--- config.mk ---
export PLATFORM = asap7
export DESIGN_NAME = led_chaser
export DESIGN_NICKNAME = d
export VERILOG_FILES = /design/src/rtl/led_chaser.sv
export SDC_FILE = /design/constraint.sdc
export NUM_CORES = 1
export LEC_CHECK = 0
export BUFFER_PORTS_ARGS = -buffer_cell BUFx4_ASAP7_75t_R
export CAP_MARGIN = 20
export CORE_MARGIN = 3
export CORE_UTILIZATION = 25
export CORNER = WC
export CTS_CLUSTER_DIAMETER = 25
export CTS_CLUSTER_SIZE = 10
export DETAILED_ROUTE_END_ITERATION = 7
export HOLD_SLACK_MARGIN = 6.0
export SYNTH_ARGS = -nofsm -noshare
export SYNTH_HDL_FRONTEND = slang
export SYNTH_SLANG_ARGS = --single-unit
--- constraint.sdc ---
# times in ps, capacitances in fF
create_clock -name clk -period 1730 [get_ports clk]
set_input_delay 173 -clock clk [delete_from_list [all_inputs] [get_ports clk]]
set_output_delay 173 -clock clk [all_outputs]
set_load 0.5 [all_outputs]
--- src/rtl/led_chaser.sv ---
// -----------------------------------------------------------------------------
// led_chaser
//
// Running-light generator for a chain of LED boards driven from one clock.
// A single lit "head" LED moves across BOARDS*WIDTH LEDs once every DIV
// clock cycles. It can rotate up, rotate down, bounce between the ends, or
// hold in place. Each WIDTH-bit slice of `leds` drives one board. Slice 0 is
// the master board; the higher slices are forwarded to the slave boards.
//
// Optional feature:
//   LED_CHASER_TAIL_EN - when defined, the previous head position is also
//                        lit, which gives a two-LED comet.
//
// Parameters:
//   BOARDS - number of boards in the chain (>= 1)
//   WIDTH  - LEDs per board (>= 1)
//   DIV    - clock cycles per step (>= 1)
//
// Ports:
//   clk   in  1   system clock, rising edge
//   rst   in  1   asynchronous active-high reset
//   Start in  1   run enable; low forces idle
//   mode  in  2   00 rotate up, 01 rotate down, 10 bounce, 11 hold
//   leds  out N   LED pattern, N = BOARDS*WIDTH
//   pos   out PW  index of the head LED
//   step  out 1   one-cycle pulse, first cycle a new pattern is shown
//   wrap  out 1   one-cycle pulse with step when the head wraps or reverses
// -----------------------------------------------------------------------------
module led_chaser #(
  parameter  int BOARDS = 3,
  parameter  int WIDTH  = 8,
  parameter  int DIV    = 50000000,
  localparam int N      = BOARDS * WIDTH,
  localparam int PW     = ($clog2(N) < 1) ? 1 : $clog2(N)
) (
  input  logic          clk,
  input  logic          rst,
  input  logic          Start,
  input  logic [1:0]    mode,
  output logic [N-1:0]  leds,
  output logic [PW-1:0] pos,
  output logic          step,
  output logic          wrap
);

  localparam int            CW       = (DIV > 1) ? $clog2(DIV) : 1;
  localparam logic [CW-1:0] CNT_LAST = CW'(DIV - 1);
  localparam logic [PW-1:0] POS_LAST = PW'(N - 1);

  typedef enum logic {IDLE, RUN} state_t;
  typedef enum logic {DIR_UP, DIR_DOWN} dir_t;

  state_t        state_reg;
  dir_t          dir_reg;
  logic [CW-1:0] cnt_reg;

  // Head position and direction to use when seeding from IDLE
  logic [PW-1:0] seed_pos;
  dir_t          seed_dir;

  // Head position, direction and wrap flag that a step would produce
  logic [PW-1:0] step_pos;
  dir_t          step_dir;
  logic          step_wrap;

  logic [N-1:0]  seed_leds;
  logic [N-1:0]  step_leds;

`ifdef LED_CHASER_TAIL_EN
  logic [PW-1:0] prev_reg;
`endif

  // A rotate-down start seeds at the top and faces down, so that a later
  // switch to bounce keeps moving down.
  always_comb begin
    seed_pos = '0;
    seed_dir = DIR_UP;
    if (mode == 2'b01) begin
      seed_pos = POS_LAST;
      seed_dir = DIR_DOWN;
    end
  end

  always_comb begin
    step_pos  = pos;
    step_dir  = dir_reg;
    step_wrap = 1'b0;
    case (mode)
      2'b00: begin
        step_dir = DIR_UP;
        if (pos == POS_LAST) begin
          step_pos  = '0;
          step_wrap = 1'b1;
        end else begin
          step_pos = pos + PW'(1);
        end
      end
      2'b01: begin
        step_dir = DIR_DOWN;
        if (pos == '0) begin
          step_pos  = POS_LAST;
          step_wrap = 1'b1;
        end else begin
          step_pos = pos - PW'(1);
        end
      end
      2'b10: begin
        // Reversal moves one position away from the end in the same step,
        // so each end LED is shown for only one step.
        if (dir_reg == DIR_UP && pos == POS_LAST) begin
          step_pos  = POS_LAST - PW'(1);
          step_dir  = DIR_DOWN;
          step_wrap = 1'b1;
        end else if (dir_reg == DIR_DOWN && pos == '0) begin
          step_pos  = PW'(1);
          step_dir  = DIR_UP;
          step_wrap = 1'b1;
        end else if (dir_reg == DIR_UP) begin
          step_pos = pos + PW'(1);
        end else begin
          step_pos = pos - PW'(1);
        end
      end
      default: ;  // hold: head and direction unchanged
    endcase
  end

  // One-hot decode of the next pattern. With the tail enabled, the outgoing
  // head position (current pos) stays lit alongside the new head. In hold
  // mode both are the same LED.
  for (genvar gi = 0; gi < N; gi++) begin : g_dec
    assign seed_leds[gi] = (seed_pos == PW'(gi));
`ifdef LED_CHASER_TAIL_EN
    assign step_leds[gi] = (step_pos == PW'(gi)) | (pos == PW'(gi));
`else
    assign step_leds[gi] = (step_pos == PW'(gi));
`endif
  end

  always_ff @(posedge clk or posedge rst) begin
    if (rst) begin
      state_reg <= IDLE;
      dir_reg   <= DIR_UP;
      cnt_reg   <= '0;
      leds      <= '0;
      pos       <= '0;
      step      <= 1'b0;
      wrap      <= 1'b0;
`ifdef LED_CHASER_TAIL_EN
      prev_reg  <= '0;
`endif
    end else begin
      case (state_reg)
        IDLE: begin
          cnt_reg <= '0;
          wrap    <= 1'b0;
          if (Start) begin
            state_reg <= RUN;
            pos       <= seed_pos;
            dir_reg   <= seed_dir;
            leds      <= seed_leds;
            step      <= 1'b1;
`ifdef LED_CHASER_TAIL_EN
            prev_reg  <= seed_pos;
`endif
          end else begin
            leds <= '0;
            step <= 1'b0;
          end
        end
        default: begin  // RUN
          if (!Start) begin
            // Stopping takes priority over a step due in the same cycle.
            state_reg <= IDLE;
            dir_reg   <= DIR_UP;
            cnt_reg   <= '0;
            leds      <= '0;
            pos       <= '0;
            step      <= 1'b0;
            wrap      <= 1'b0;
`ifdef LED_CHASER_TAIL_EN
            prev_reg  <= '0;
`endif
          end else if (cnt_reg == CNT_LAST) begin
            cnt_reg  <= '0;
            pos      <= step_pos;
            dir_reg  <= step_dir;
            leds     <= step_leds;
            step     <= 1'b1;
            wrap     <= step_wrap;
`ifdef LED_CHASER_TAIL_EN
            prev_reg <= pos;
`endif
          end else begin
            cnt_reg <= cnt_reg + CW'(1);
            step    <= 1'b0;
            wrap    <= 1'b0;
          end
        end
      endcase
    end
  end

endmodule

==> results of run 1 <==
-- cell usage after synthesis, types with 3 or more instances --
cell type	n	area, sq um
AND2x2	19	1.66
AND3x1	33	2.89
AND4x1	16	1.63
AND5x1	6	0.700
AO21x1	16	1.40
AO32x1	17	1.98
BUFx2	33	2.41
BUFx6f	4	0.583
DFFASRHQNx1	59	22.4
INVx1	44	1.92
NAND2x1	27	2.36
NAND3x1	3	0.481
NOR2x1	7	0.612
OA211x2	7	0.816
OA21x2	5	0.510
OAI21x1	8	0.933
OAI22x1	7	1.02
OR2x2	9	0.787
OR3x1	19	1.66
OR4x1	9	0.919
OR5x1	4	0.467
XNOR2x2	6	0.962
XOR2x2	3	0.481
-- layout by cell type (no fill, tap or decap), types with 8 or more instances in the layout --
cell type,synthesis,final
NAND2x1,27,27
TIEHIx1,1,59
AND4x1,16,16
OR3x1,19,19
DFFASRHQNx1,59,59
AND2x2,19,19
AND3x1,33,33
OR4x1,9,9
OAI21x1,8,8
AO21x1,16,16
OR2x2,9,9
INVx1,44,43
BUFx4,0,44
AO32x1,17,17
-- power groups by stage --
stage	clock network [uW]	registers, uW	logic, uW
3_5_place_dp	0	20.8	14.8
2_1_floorplan	0	19.8	13.5
5_1_grt	26.7	20.4	15.8
3_3_place_gp	0	20.8	14.8
6_report	24.9	20.3	14.9
4_1_cts	25.4	20.3	14.8
-- final cells by class --
class / instances / area, sq um
Fill cell: 919 / 142
Multi-Input combinational cell: 239 / 25.2
Sequential cell: 59 / 22.4
Timing Repair Buffer: 38 / 3.79
Tap cell: 104 / 3.03
Tie cell: 59 / 2.58
Inverter: 44 / 1.95
Clock buffer: 13 / 1.55
Clock inverter: 3 / 0.233
-- routing by layer --
metal / global-route usage, % / share of wire [%]
M2: 7.28 / 37
M3: 7.02 / 51
M4: 1.89 / 10
M5: 0.573 / 1.7
M6: 0 / 0
M7: 0 / 0
-- through the flow --
stage	instance area [sq um]	cells
floorplan	55.2	440
global placement	58.9	543
detailed placement	58.9	543
CTS	60.7	559
global route	60.7	559
finish	60.7	559
-- worst max-delay path: stages, from the launching register on --
cell and delay (ps):
DFFASRHQNx1 187, INVx1 77, OA211x2 83, OR3x1 43
OR3x1 98, OR3x1 89, OAI22x1 31
-- worst max-delay path by stage --
stage | endpoint | cells after the start
after floorplan | cnt_reg[23]$_DFF_PP0_ | 10
final | leds[5]$_DFFE_PP0P_ | 6
after detailed placement | leds[16]$_DFFE_PP0P_ | 6
after global placement | leds[20]$_DFFE_PP0P_ | 6
after CTS | leds[16]$_DFFE_PP0P_ | 6
after global routing | leds[5]$_DFFE_PP0P_ | 6
-- cell families after synthesis --
family	synth area share [%]
compound gates	17.0
xor+xnor	3.07
buf+inv	9.66
flops	42.4
other cells	0.0830
simple gates	27.7
==> summary.txt, run 1 <==
Run status
  – Status: finished clean

CTS
  – Clock root cell: BUFx4
  – Hold buffers post-CTS: 0
  – TritonCTS sink count: 59
  – Insertion delay to the later sink of the worst-skew pair: just over 90 ps
  – Htree depth: 3
  – Post-cts gate resize count: 0
  – Clk buf depth: 2
  – Setup bufs post-CTS: 0
  – Clock-pin slew on the worst setup and hold paths: 32 ps
  – CTS tree: done
  – Num CTS Buffers: 9

Timing
  – Peak Freq: about 1.6 GHz
  – Fin Clk Skew: ~6.5 ps
  – Setup TNS Final: 0 ps
  – Hold Violations, Final: 0
  – RSZ-0062 raised after global routing: false
  – Final setup viols: 0
  – Relative slew slack: roughly 28%
  – Min Tclk post-route: about 640 ps
  – Slew Limit Fails: 0
  – Fin Hold WS: 84.1 ps
  – Period utilization: between 30% and 40%
  – Worst Tran Pin Value: roughly 230 ps
  – Setup WS post-layout: about 1100 ps

Final layout
  – Final Util: between 20% and 30%
  – Antenna diode count: 0
  – Fraction of layout cells with a size suffix above 1: approximately a quarter
  – Max reg flops: 26
  – Area growth from synthesis to layout: 15.2%
  – Nets: 455

Pwr
  – Maximum VDD drop: about 0.29 mV
  – Total power: 60.1 uW
  – P_int: 38.0 uW
  – PD cells: ~990 nW/um^2
  – Logic pwr share: around 25%
  – Sequential share of power: between 30% and 40%
  – Leakage power: ~0.63 uW
  – Sw frac: a little over a third
  – Clock share of power: about two fifths
  – Sw power: approximately 21 uW

Setup path
  – RR Startpoint: pos[1]$_DFFE_PP0P_
  – Cell depth of the worst flop-to-flop path: 6
  – R2R setup slack: approximately 1100 ps
  – Startpoint Class: flop
  – Worst reg2reg endpoint: leds[5]$_DFFE_PP0P_
  – Crit path kind: flop to flop
  – CP required: 1790 ps
  – CP max FO: 18
  – Crit. End Element: flop
  – Critical Path AT: 704 ps
  – Worst Setup SP: pos[1]$_DFFE_PP0P_

Synthesis
  – Synth warn: 1
  – Cells after Synth: approximately 380
  – Post-synthesis register bit count: between 50 and 60
  – Syn Std Cell Area: 52.7 sq um
  – Syn Area/Cell: ~0.14 sq um
  – Post-synth ARST share: 100%
  – Post-synthesis sequential area ratio: between 40% and 50%
  – Ys flop type: DFFASRHQNx1
  – Synth cell types: 39

Floorplan
  – Die ar.: ~420 sq um
  – Core area: 203 sq um
  – Die Y: between 20 and 25 um
  – Die X: around 20 um
  – # IOs: 36
  – Starting Density: between 20% and 30%
  – Row cnt: 52

Detailed routing
  – # DRC: 0
  – Iter 0 DRT Violations: 100
  – Via count: 3830
  – M2 Routed Length: ~440 um
  – Routed Wire Length: 1190 um
  – M3 routed WL: between 600 and 700 um
  – Vias per cell: 6.85
  – Wirelength per Cell: 2.13 um
  – Drt first pass iters: 4
  – Post-route ant nets: 0
  – Routed length on M4: about 120 um

Hold path
  – Hold Startpoint: leds[1]$_DFFE_PP0P_
  – Hold Crit Class: flop to flop
  – Hold-critical path depth: 1
  – Hold path endpoint: leds[1]$_DFFE_PP0P_

Place
  – Post-DP HPWL: approximately 900 um
  – Post-place setup slack: about 1100 ps
  – Gpl congestion: roughly 0.54
  – Port Buffer Count: 35

Global routing
  – Vias in the first global route: 3390
  – Pin count of the biggest net entering global routing: 39
  – Global-route wire length before repair: 1850 um
  – GR Overflow Total: 0
  – Gr usage total: between 3 and 4%

Job
  – MaxCap Viol Count: 0
(Power assumes the default switching activity.)
==> run 2: changes to the inputs <==
- clock period: 1730 -> 550 ps (I/O delays scaled with it)
==> summary.txt, run 2 (synthesis gave the netlist of run 1 again) <==
Run status
  – Status: finished clean (unchanged)

Final layout
  – Max reg flops: 26 (unchanged)
  – Multi-input gate area: 25.3 sq um (was 25.2 sq um)
  – Reg area: 22.4 sq um (unchanged)
  – Area growth from synthesis to layout: 20.3% (was 15.2%)
  – Final Util: 31.2% (was 29.9%)
  – Antenna diode count: 0 (unchanged)
  – Nets: 490 (was 455)
  – Commonest cells after routing, fill and taps aside: 59 x DFFASRHQNx1, 59 x TIEHIx1, 44 x BUFx4 (unchanged)
  – Fraction of layout cells with a size suffix above 1: 30.1% (was 24.6%)
  – Fillers: 943 (was 919)

Floorplan
  – Row cnt: 52 (unchanged)
  – # IOs: 36 (unchanged)
  – Core area: 203 sq um (unchanged)
  – Die Y: 20.5 um (unchanged)
  – Die ar.: 421 sq um (unchanged)
  – Starting Density: 25.9% (unchanged)
  – Die X: 20.5 um (unchanged)

Setup path
  – Crit. End Element: flop (unchanged)
  – Startpoint Class: flop (unchanged)
  – CP required: 610 ps (was 1790 ps)
  – Critical Path AT: 597 ps (was 704 ps)
  – Crit path kind: flop to flop (unchanged)
  – CP max FO: 6 (was 18)

Timing
  – RSZ-0062 raised after global routing: false (unchanged)
  – Period utilization: 97.6% (was 37.2%)
  – Hold Violations, Final: 0 (unchanged)
  – Fin Clk Skew: 5.64 ps (was 6.48 ps)
  – Setup TNS Final: 0 ps (unchanged)
  – Min Tclk post-route: 537 ps (was 644 ps)
  – Peak Freq: 1.86 GHz (was 1.55 GHz)
  – Slew Limit Fails: 0 (unchanged)
  – Setup WS post-layout: 13.5 ps (was 1086 ps)
  – Final setup viols: 0 (unchanged)
  – Relative slew slack: 24.0% (was 27.8%)
  – Worst Tran Pin Value: 243 ps (was 231 ps)

Global routing
  – Vias in the first global route: 3710 (was 3390)
  – Global-route wire length before repair: 1950 um (was 1850 um)
  – Global Route M4 Usage: 1.65% (was 1.89%)
  – Gr busiest metal: M2 (unchanged)
  – Pin count of the biggest net entering global routing: 52 (was 39)
  – M2 Track Usage GR: 7.71% (was 7.28%)
  – GR Overflow Total: 0 (unchanged)
  – Gr usage total: 3.62% (was 3.46%)
  – M3 GRT Util: 7.39% (was 7.02%)

Place
  – Port Buffer Count: 35 (unchanged)
  – Post-place setup slack: 15.2 ps (was 1093 ps)
  – Post-DP HPWL: 942 um (was 888 um)
  – Gpl congestion: 0.546 (was 0.540)

Detailed routing
  – Drt first pass iters: 4 (unchanged)
  – Vias per cell: 6.66 (was 6.85)
  – Routed length on M4: 103 um (was 120 um)
  – Iter 0 DRT Violations: 151 (was 100)
  – # DRC: 0 (unchanged)
  – M2 Routed Length: 472 um (was 440 um)
  – M3 routed WL: 627 um (was 606 um)
  – Via count: 3947 (was 3830)
  – Routed Wire Length: 1230 um (was 1190 um)
  – Post-route ant nets: 0 (unchanged)
  – Wirelength per Cell: 2.07 um (was 2.13 um)

CTS
  – Clock root cell: BUFx4 (unchanged)
  – TritonCTS sink count: 59 (unchanged)
  – Insertion delay to the later sink of the worst-skew pair: 90 ps (was 91 ps)
  – Num CTS Buffers: 9 (unchanged)
  – CTS tree: done (unchanged)
  – Clk buf depth: 2 (unchanged)
  – Clock-pin slew on the worst setup and hold paths: 29 ps (was 32 ps)
  – Htree depth: 3 (unchanged)

Pwr
  – PD cells: 2930 nW/um^2 (was 990 nW/um^2)
  – Leakage power: 0.687 uW (was 0.633 uW)
  – Total power: 186 uW (was 60.1 uW)
  – Maximum VDD drop: 1.17 mV (was 0.285 mV)

Job
  – MaxCap Viol Count: 0 (unchanged)

Hold path
  – Hold Crit Class: input pin to asynchronous set/reset pin (was flop to flop)
[run 2: critical path, stage by stage, from the launching register on]
cell	delay, ps
DFFASRHQNx1	99
OR5x1	81
BUFx2	45
OR3x1	51
OR5x1	98
OR4x1	74
NAND2x1	19
OA211x2	39
[run 2: final timing paths]
check / from / end / slack (ps) / cells after the start
max: cnt_reg[4]$_DFF_PP0_ / cnt_reg[23]$_DFF_PP0_ / 13 / 7
min: rst / cnt_reg[22]$_DFF_PP0_ / 32 / 2
max reg2reg: cnt_reg[4]$_DFF_PP0_ / cnt_reg[23]$_DFF_PP0_ / 13 / 7
min reg2reg: leds[5]$_DFFE_PP0P_ / leds[5]$_DFFE_PP0P_ / 85 / 1
max in group asynchronous: rst / cnt_reg[12]$_DFF_PP0_ / 369 / 3
min in group clk: Start / state_reg$_DFF_PP0_ / 37 / 3
[run 2: layout make-up]
type	count	area share, %
tie cells	59	4.07
clock buffers	14	2.39
clock inverters	1	0.138
inverters	44	3.08
well taps	104	4.78
repair buffers	73	10.4
flip-flops and latches	59	35.3
multi-input cells	239	39.8
[run 2: metal layers]
layer  part of all wire, %  vias up
M7                       0        -
M1                       -     1487
M3                      51      185
M6                       0        0
M2                      38     2241
M5                     1.9        0
M4                     8.4       34
[run 2: report_power, final]
group / leakage (uW) / total [uW] / switching (uW) / internal [uW]
clock network: 0.0266 / 73.0 / 34.5 / 38.4
registers: 0.110 / 61.6 / 1.83 / 59.6
logic: 0.551 / 51.0 / 29.8 / 20.6
[run 2: timing repair]
action / in CTS / in global routing
hold endpoints to repair: 1 / 1
setup buffers: 0 / 0
hold buffers: 1 / 1
resized for setup: 0 / 1
setup endpoints to repair: 0 / 3
[run 2: per-stage QoR]
step,hold WS (ps),std cells,area [sq um]
after global routing,29.9,593,63.4
after detailed placement,83.5,576,61.6
final,32.0,593,63.4
after floorplan,36.1,440,55.2
after global placement,83.6,576,61.6
after CTS,6.79,592,63.2
==> run 3: changes to the inputs <==
- CAP_MARGIN: 20 -> 5
- CTS_BUF_LIST: default -> BUFx4_ASAP7_75t_R BUFx8_ASAP7_75t_R
==> summary.txt, run 3 (synthesis gave the netlist of run 1 again) <==
Pwr
  – Leakage power: 0.686 uW (was 0.687 uW)
  – Clock share of power: 38.6% (was 39.3%)
  – Sequential share of power: 33.6% (was 33.2%)
  – PD cells: 2890 nW/um^2 (was 2930 nW/um^2)
  – Maximum VDD drop: 0.935 mV (was 1.17 mV)
  – Total power: 183 uW (was 186 uW)
  – Logic pwr share: 27.8% (was 27.5%)
  – Sw frac: 36.0% (was 35.7%)
  – Sw power: 66.0 uW (was 66.2 uW)
  – P_int: 116 uW (was 119 uW)

Timing
  – Setup TNS Final: 0 ps (unchanged)
  – Fin Hold WS: 32.8 ps (was 32.0 ps)
  – Final setup viols: 0 (unchanged)
  – Relative slew slack: 23.9% (was 24.0%)
  – Fin Clk Skew: 5.38 ps (was 5.64 ps)
  – Peak Freq: 1.86 GHz (about the same)
  – Min Tclk post-route: 539 ps (was 537 ps)
  – Period utilization: 98.0% (was 97.6%)
  – Slew Limit Fails: 0 (unchanged)
  – Hold Violations, Final: 0 (unchanged)
  – RSZ-0062 raised after global routing: false (unchanged)
  – Worst Tran Pin Value: 243 ps (about the same)

Global routing
  – Gr usage total: 3.62% (about the same)
  – Pin count of the biggest net entering global routing: 52 (unchanged)
  – GR Overflow Total: 0 (unchanged)
  – Global-route wire length before repair: 1940 um (was 1950 um)
  – Vias in the first global route: 3709 (was 3710)

Floorplan
  – Die X: 20.5 um (unchanged)
  – Row cnt: 52 (unchanged)
  – Starting Density: 25.9% (unchanged)
  – Die ar.: 421 sq um (unchanged)
  – # IOs: 36 (unchanged)
  – Die Y: 20.5 um (unchanged)
  – Core area: 203 sq um (unchanged)

CTS
  – Insertion delay to the later sink of the worst-skew pair: 89 ps (was 90 ps)
  – CTS tree: done (unchanged)
  – Clock root cell: BUFx4 (unchanged)
  – Num CTS Buffers: 9 (unchanged)
  – Clk buf depth: 2 (unchanged)
  – Htree depth: 3 (unchanged)
  – TritonCTS sink count: 59 (unchanged)
  – Setup bufs post-CTS: 0 (unchanged)
  – Clock-pin slew on the worst setup and hold paths: 28 ps (was 29 ps)

Hold path
  – Hold Crit Class: input pin to asynchronous set/reset pin (unchanged)

Place
  – Port Buffer Count: 35 (unchanged)
  – Gpl congestion: 0.546 (unchanged)
  – Post-DP HPWL: 942 um (unchanged)
  – Placed inst area: 61.6 sq um (unchanged)

Setup path
  – Family with the most delay on the worst path: simple AND/OR/NAND/NOR gates (unchanged)
  – Slowest CP cell: OR5x1 (was DFFASRHQNx1)
  – Crit path kind: flop to flop (unchanged)
  – Sequence of cells on the critical path: OR5x1 > BUFx2 > OR3x1 > OR5x1 > OR4x1 > NAND2x1 > OA211x2 (unchanged)
  – CP required: 610 ps (about the same)
  – Critical Path AT: 598 ps (was 597 ps)
  – CP max FO: 6 (unchanged)
  – Most frequent CP cell: OR5x1 (unchanged)
  – Max incr delay on CP: 99 ps (about the same)
  – Worst Path Buf+Inv: 1 (unchanged)
  – Startpoint Class: flop (unchanged)
  – Crit. End Element: flop (unchanged)

Detailed routing
  – Post-route ant nets: 0 (unchanged)
  – Drt first pass iters: 4 (unchanged)
  – Routed length on M4: 104 um (was 103 um)
  – Wirelength per Cell: 2.06 um (was 2.07 um)
  – Via count: 3968 (was 3947)
  – M2 Routed Length: 470 um (was 472 um)
  – # DRC: 0 (unchanged)
  – M3 routed WL: 626 um (was 627 um)
  – Vias per cell: 6.69 (was 6.66)
  – Routed Wire Length: 1220 um (was 1230 um)
  – Iter 0 DRT Violations: 140 (was 151)

Final layout
  – Area growth from synthesis to layout: 20.2% (was 20.3%)
  – Fillers: 937 (was 943)
  – Nets: 490 (unchanged)
  – Commonest cells after routing, fill and taps aside: 59 x DFFASRHQNx1, 59 x TIEHIx1, 47 x BUFx4 (was 59 x DFFASRHQNx1, 59 x TIEHIx1, 44 x BUFx4)
  – Antenna diode count: 0 (unchanged)
  – Fraction of layout cells with a size suffix above 1: 30.1% (unchanged)
  – Final Cell Area: 63.3 sq um (was 63.4 sq um)
  – Multi-input gate area: 25.3 sq um (unchanged)
  – Reg area: 22.4 sq um (unchanged)
  – Final Util: 31.2% (about the same)
  – Max reg flops: 26 (unchanged)

Run status
  – Status: finished clean (unchanged)

Job
  – MaxCap Viol Count: 0 (unchanged)
==> run 3: area by class of cell <==
type,count,share of cell area [%]
clock buffer,13,2.21
clock inverter,2,0.230
inverter,44,3.09
multi-input combinational,239,39.9
sequential,59,35.3
tap,104,4.79
tie,59,4.08
timing repair buffer,73,10.4
==> run 3: per-layer routing <==
metal / track usage [%] / part of all wire [%] / vias up
M1: - / - / 1487
M2: 7.72 / 38 / 2261
M3: 7.37 / 51 / 183
M4: 1.68 / 8.5 / 37
M5: 0.774 / 1.9 / 0
M6: 0 / 0 / 0
M7: 0 / 0 / -
==> run 3: power by group through the flow <==
| stage | clock network [uW] | logic, uW | registers [uW] |
|---|---|---|---|
| 3_5_place_dp | 0 | 50.6 | 63.1 |
| 2_1_floorplan | 0 | 41.4 | 62.1 |
| 3_3_place_gp | 0 | 50.2 | 63.1 |
| 4_1_cts | 71.7 | 50.9 | 61.6 |
| 6_report | 70.6 | 50.9 | 61.6 |
| 5_1_grt | 75.1 | 54.1 | 61.7 |
==> run 3: final timing paths <==
check / slack (ps) / depth (start not counted) / to / from
setup / recovery: 11 / 7 / cnt_reg[23]$_DFF_PP0_ / cnt_reg[4]$_DFF_PP0_
hold / removal: 33 / 2 / cnt_reg[24]$_DFF_PP0_ / rst
setup reg to reg: 11 / 7 / cnt_reg[23]$_DFF_PP0_ / cnt_reg[4]$_DFF_PP0_
hold reg to reg: 85 / 1 / leds[5]$_DFFE_PP0P_ / leds[5]$_DFFE_PP0P_
max in group asynchronous: 368 / 3 / cnt_reg[19]$_DFF_PP0_ / rst
min in group clk: 37 / 3 / state_reg$_DFF_PP0_ / Start
==> run 3: repair_timing <==
| item | in CTS | in global routing |
|---|---|---|
| hold buffers | 1 | 1 |
| endpoints found under the setup margin | 0 | 2 |
| resized for setup | 0 | 1 |
| hold endpoints to repair | 1 | 1 |
==> run 3: stage by stage <==
stage                     instances  worst slack [ps]
after floorplan                 440             -39.3
after global placement          576              22.5
after detailed placement        576              15.2
after CTS                       592              11.7
after global routing            593            0.0303
final                           593              11.1
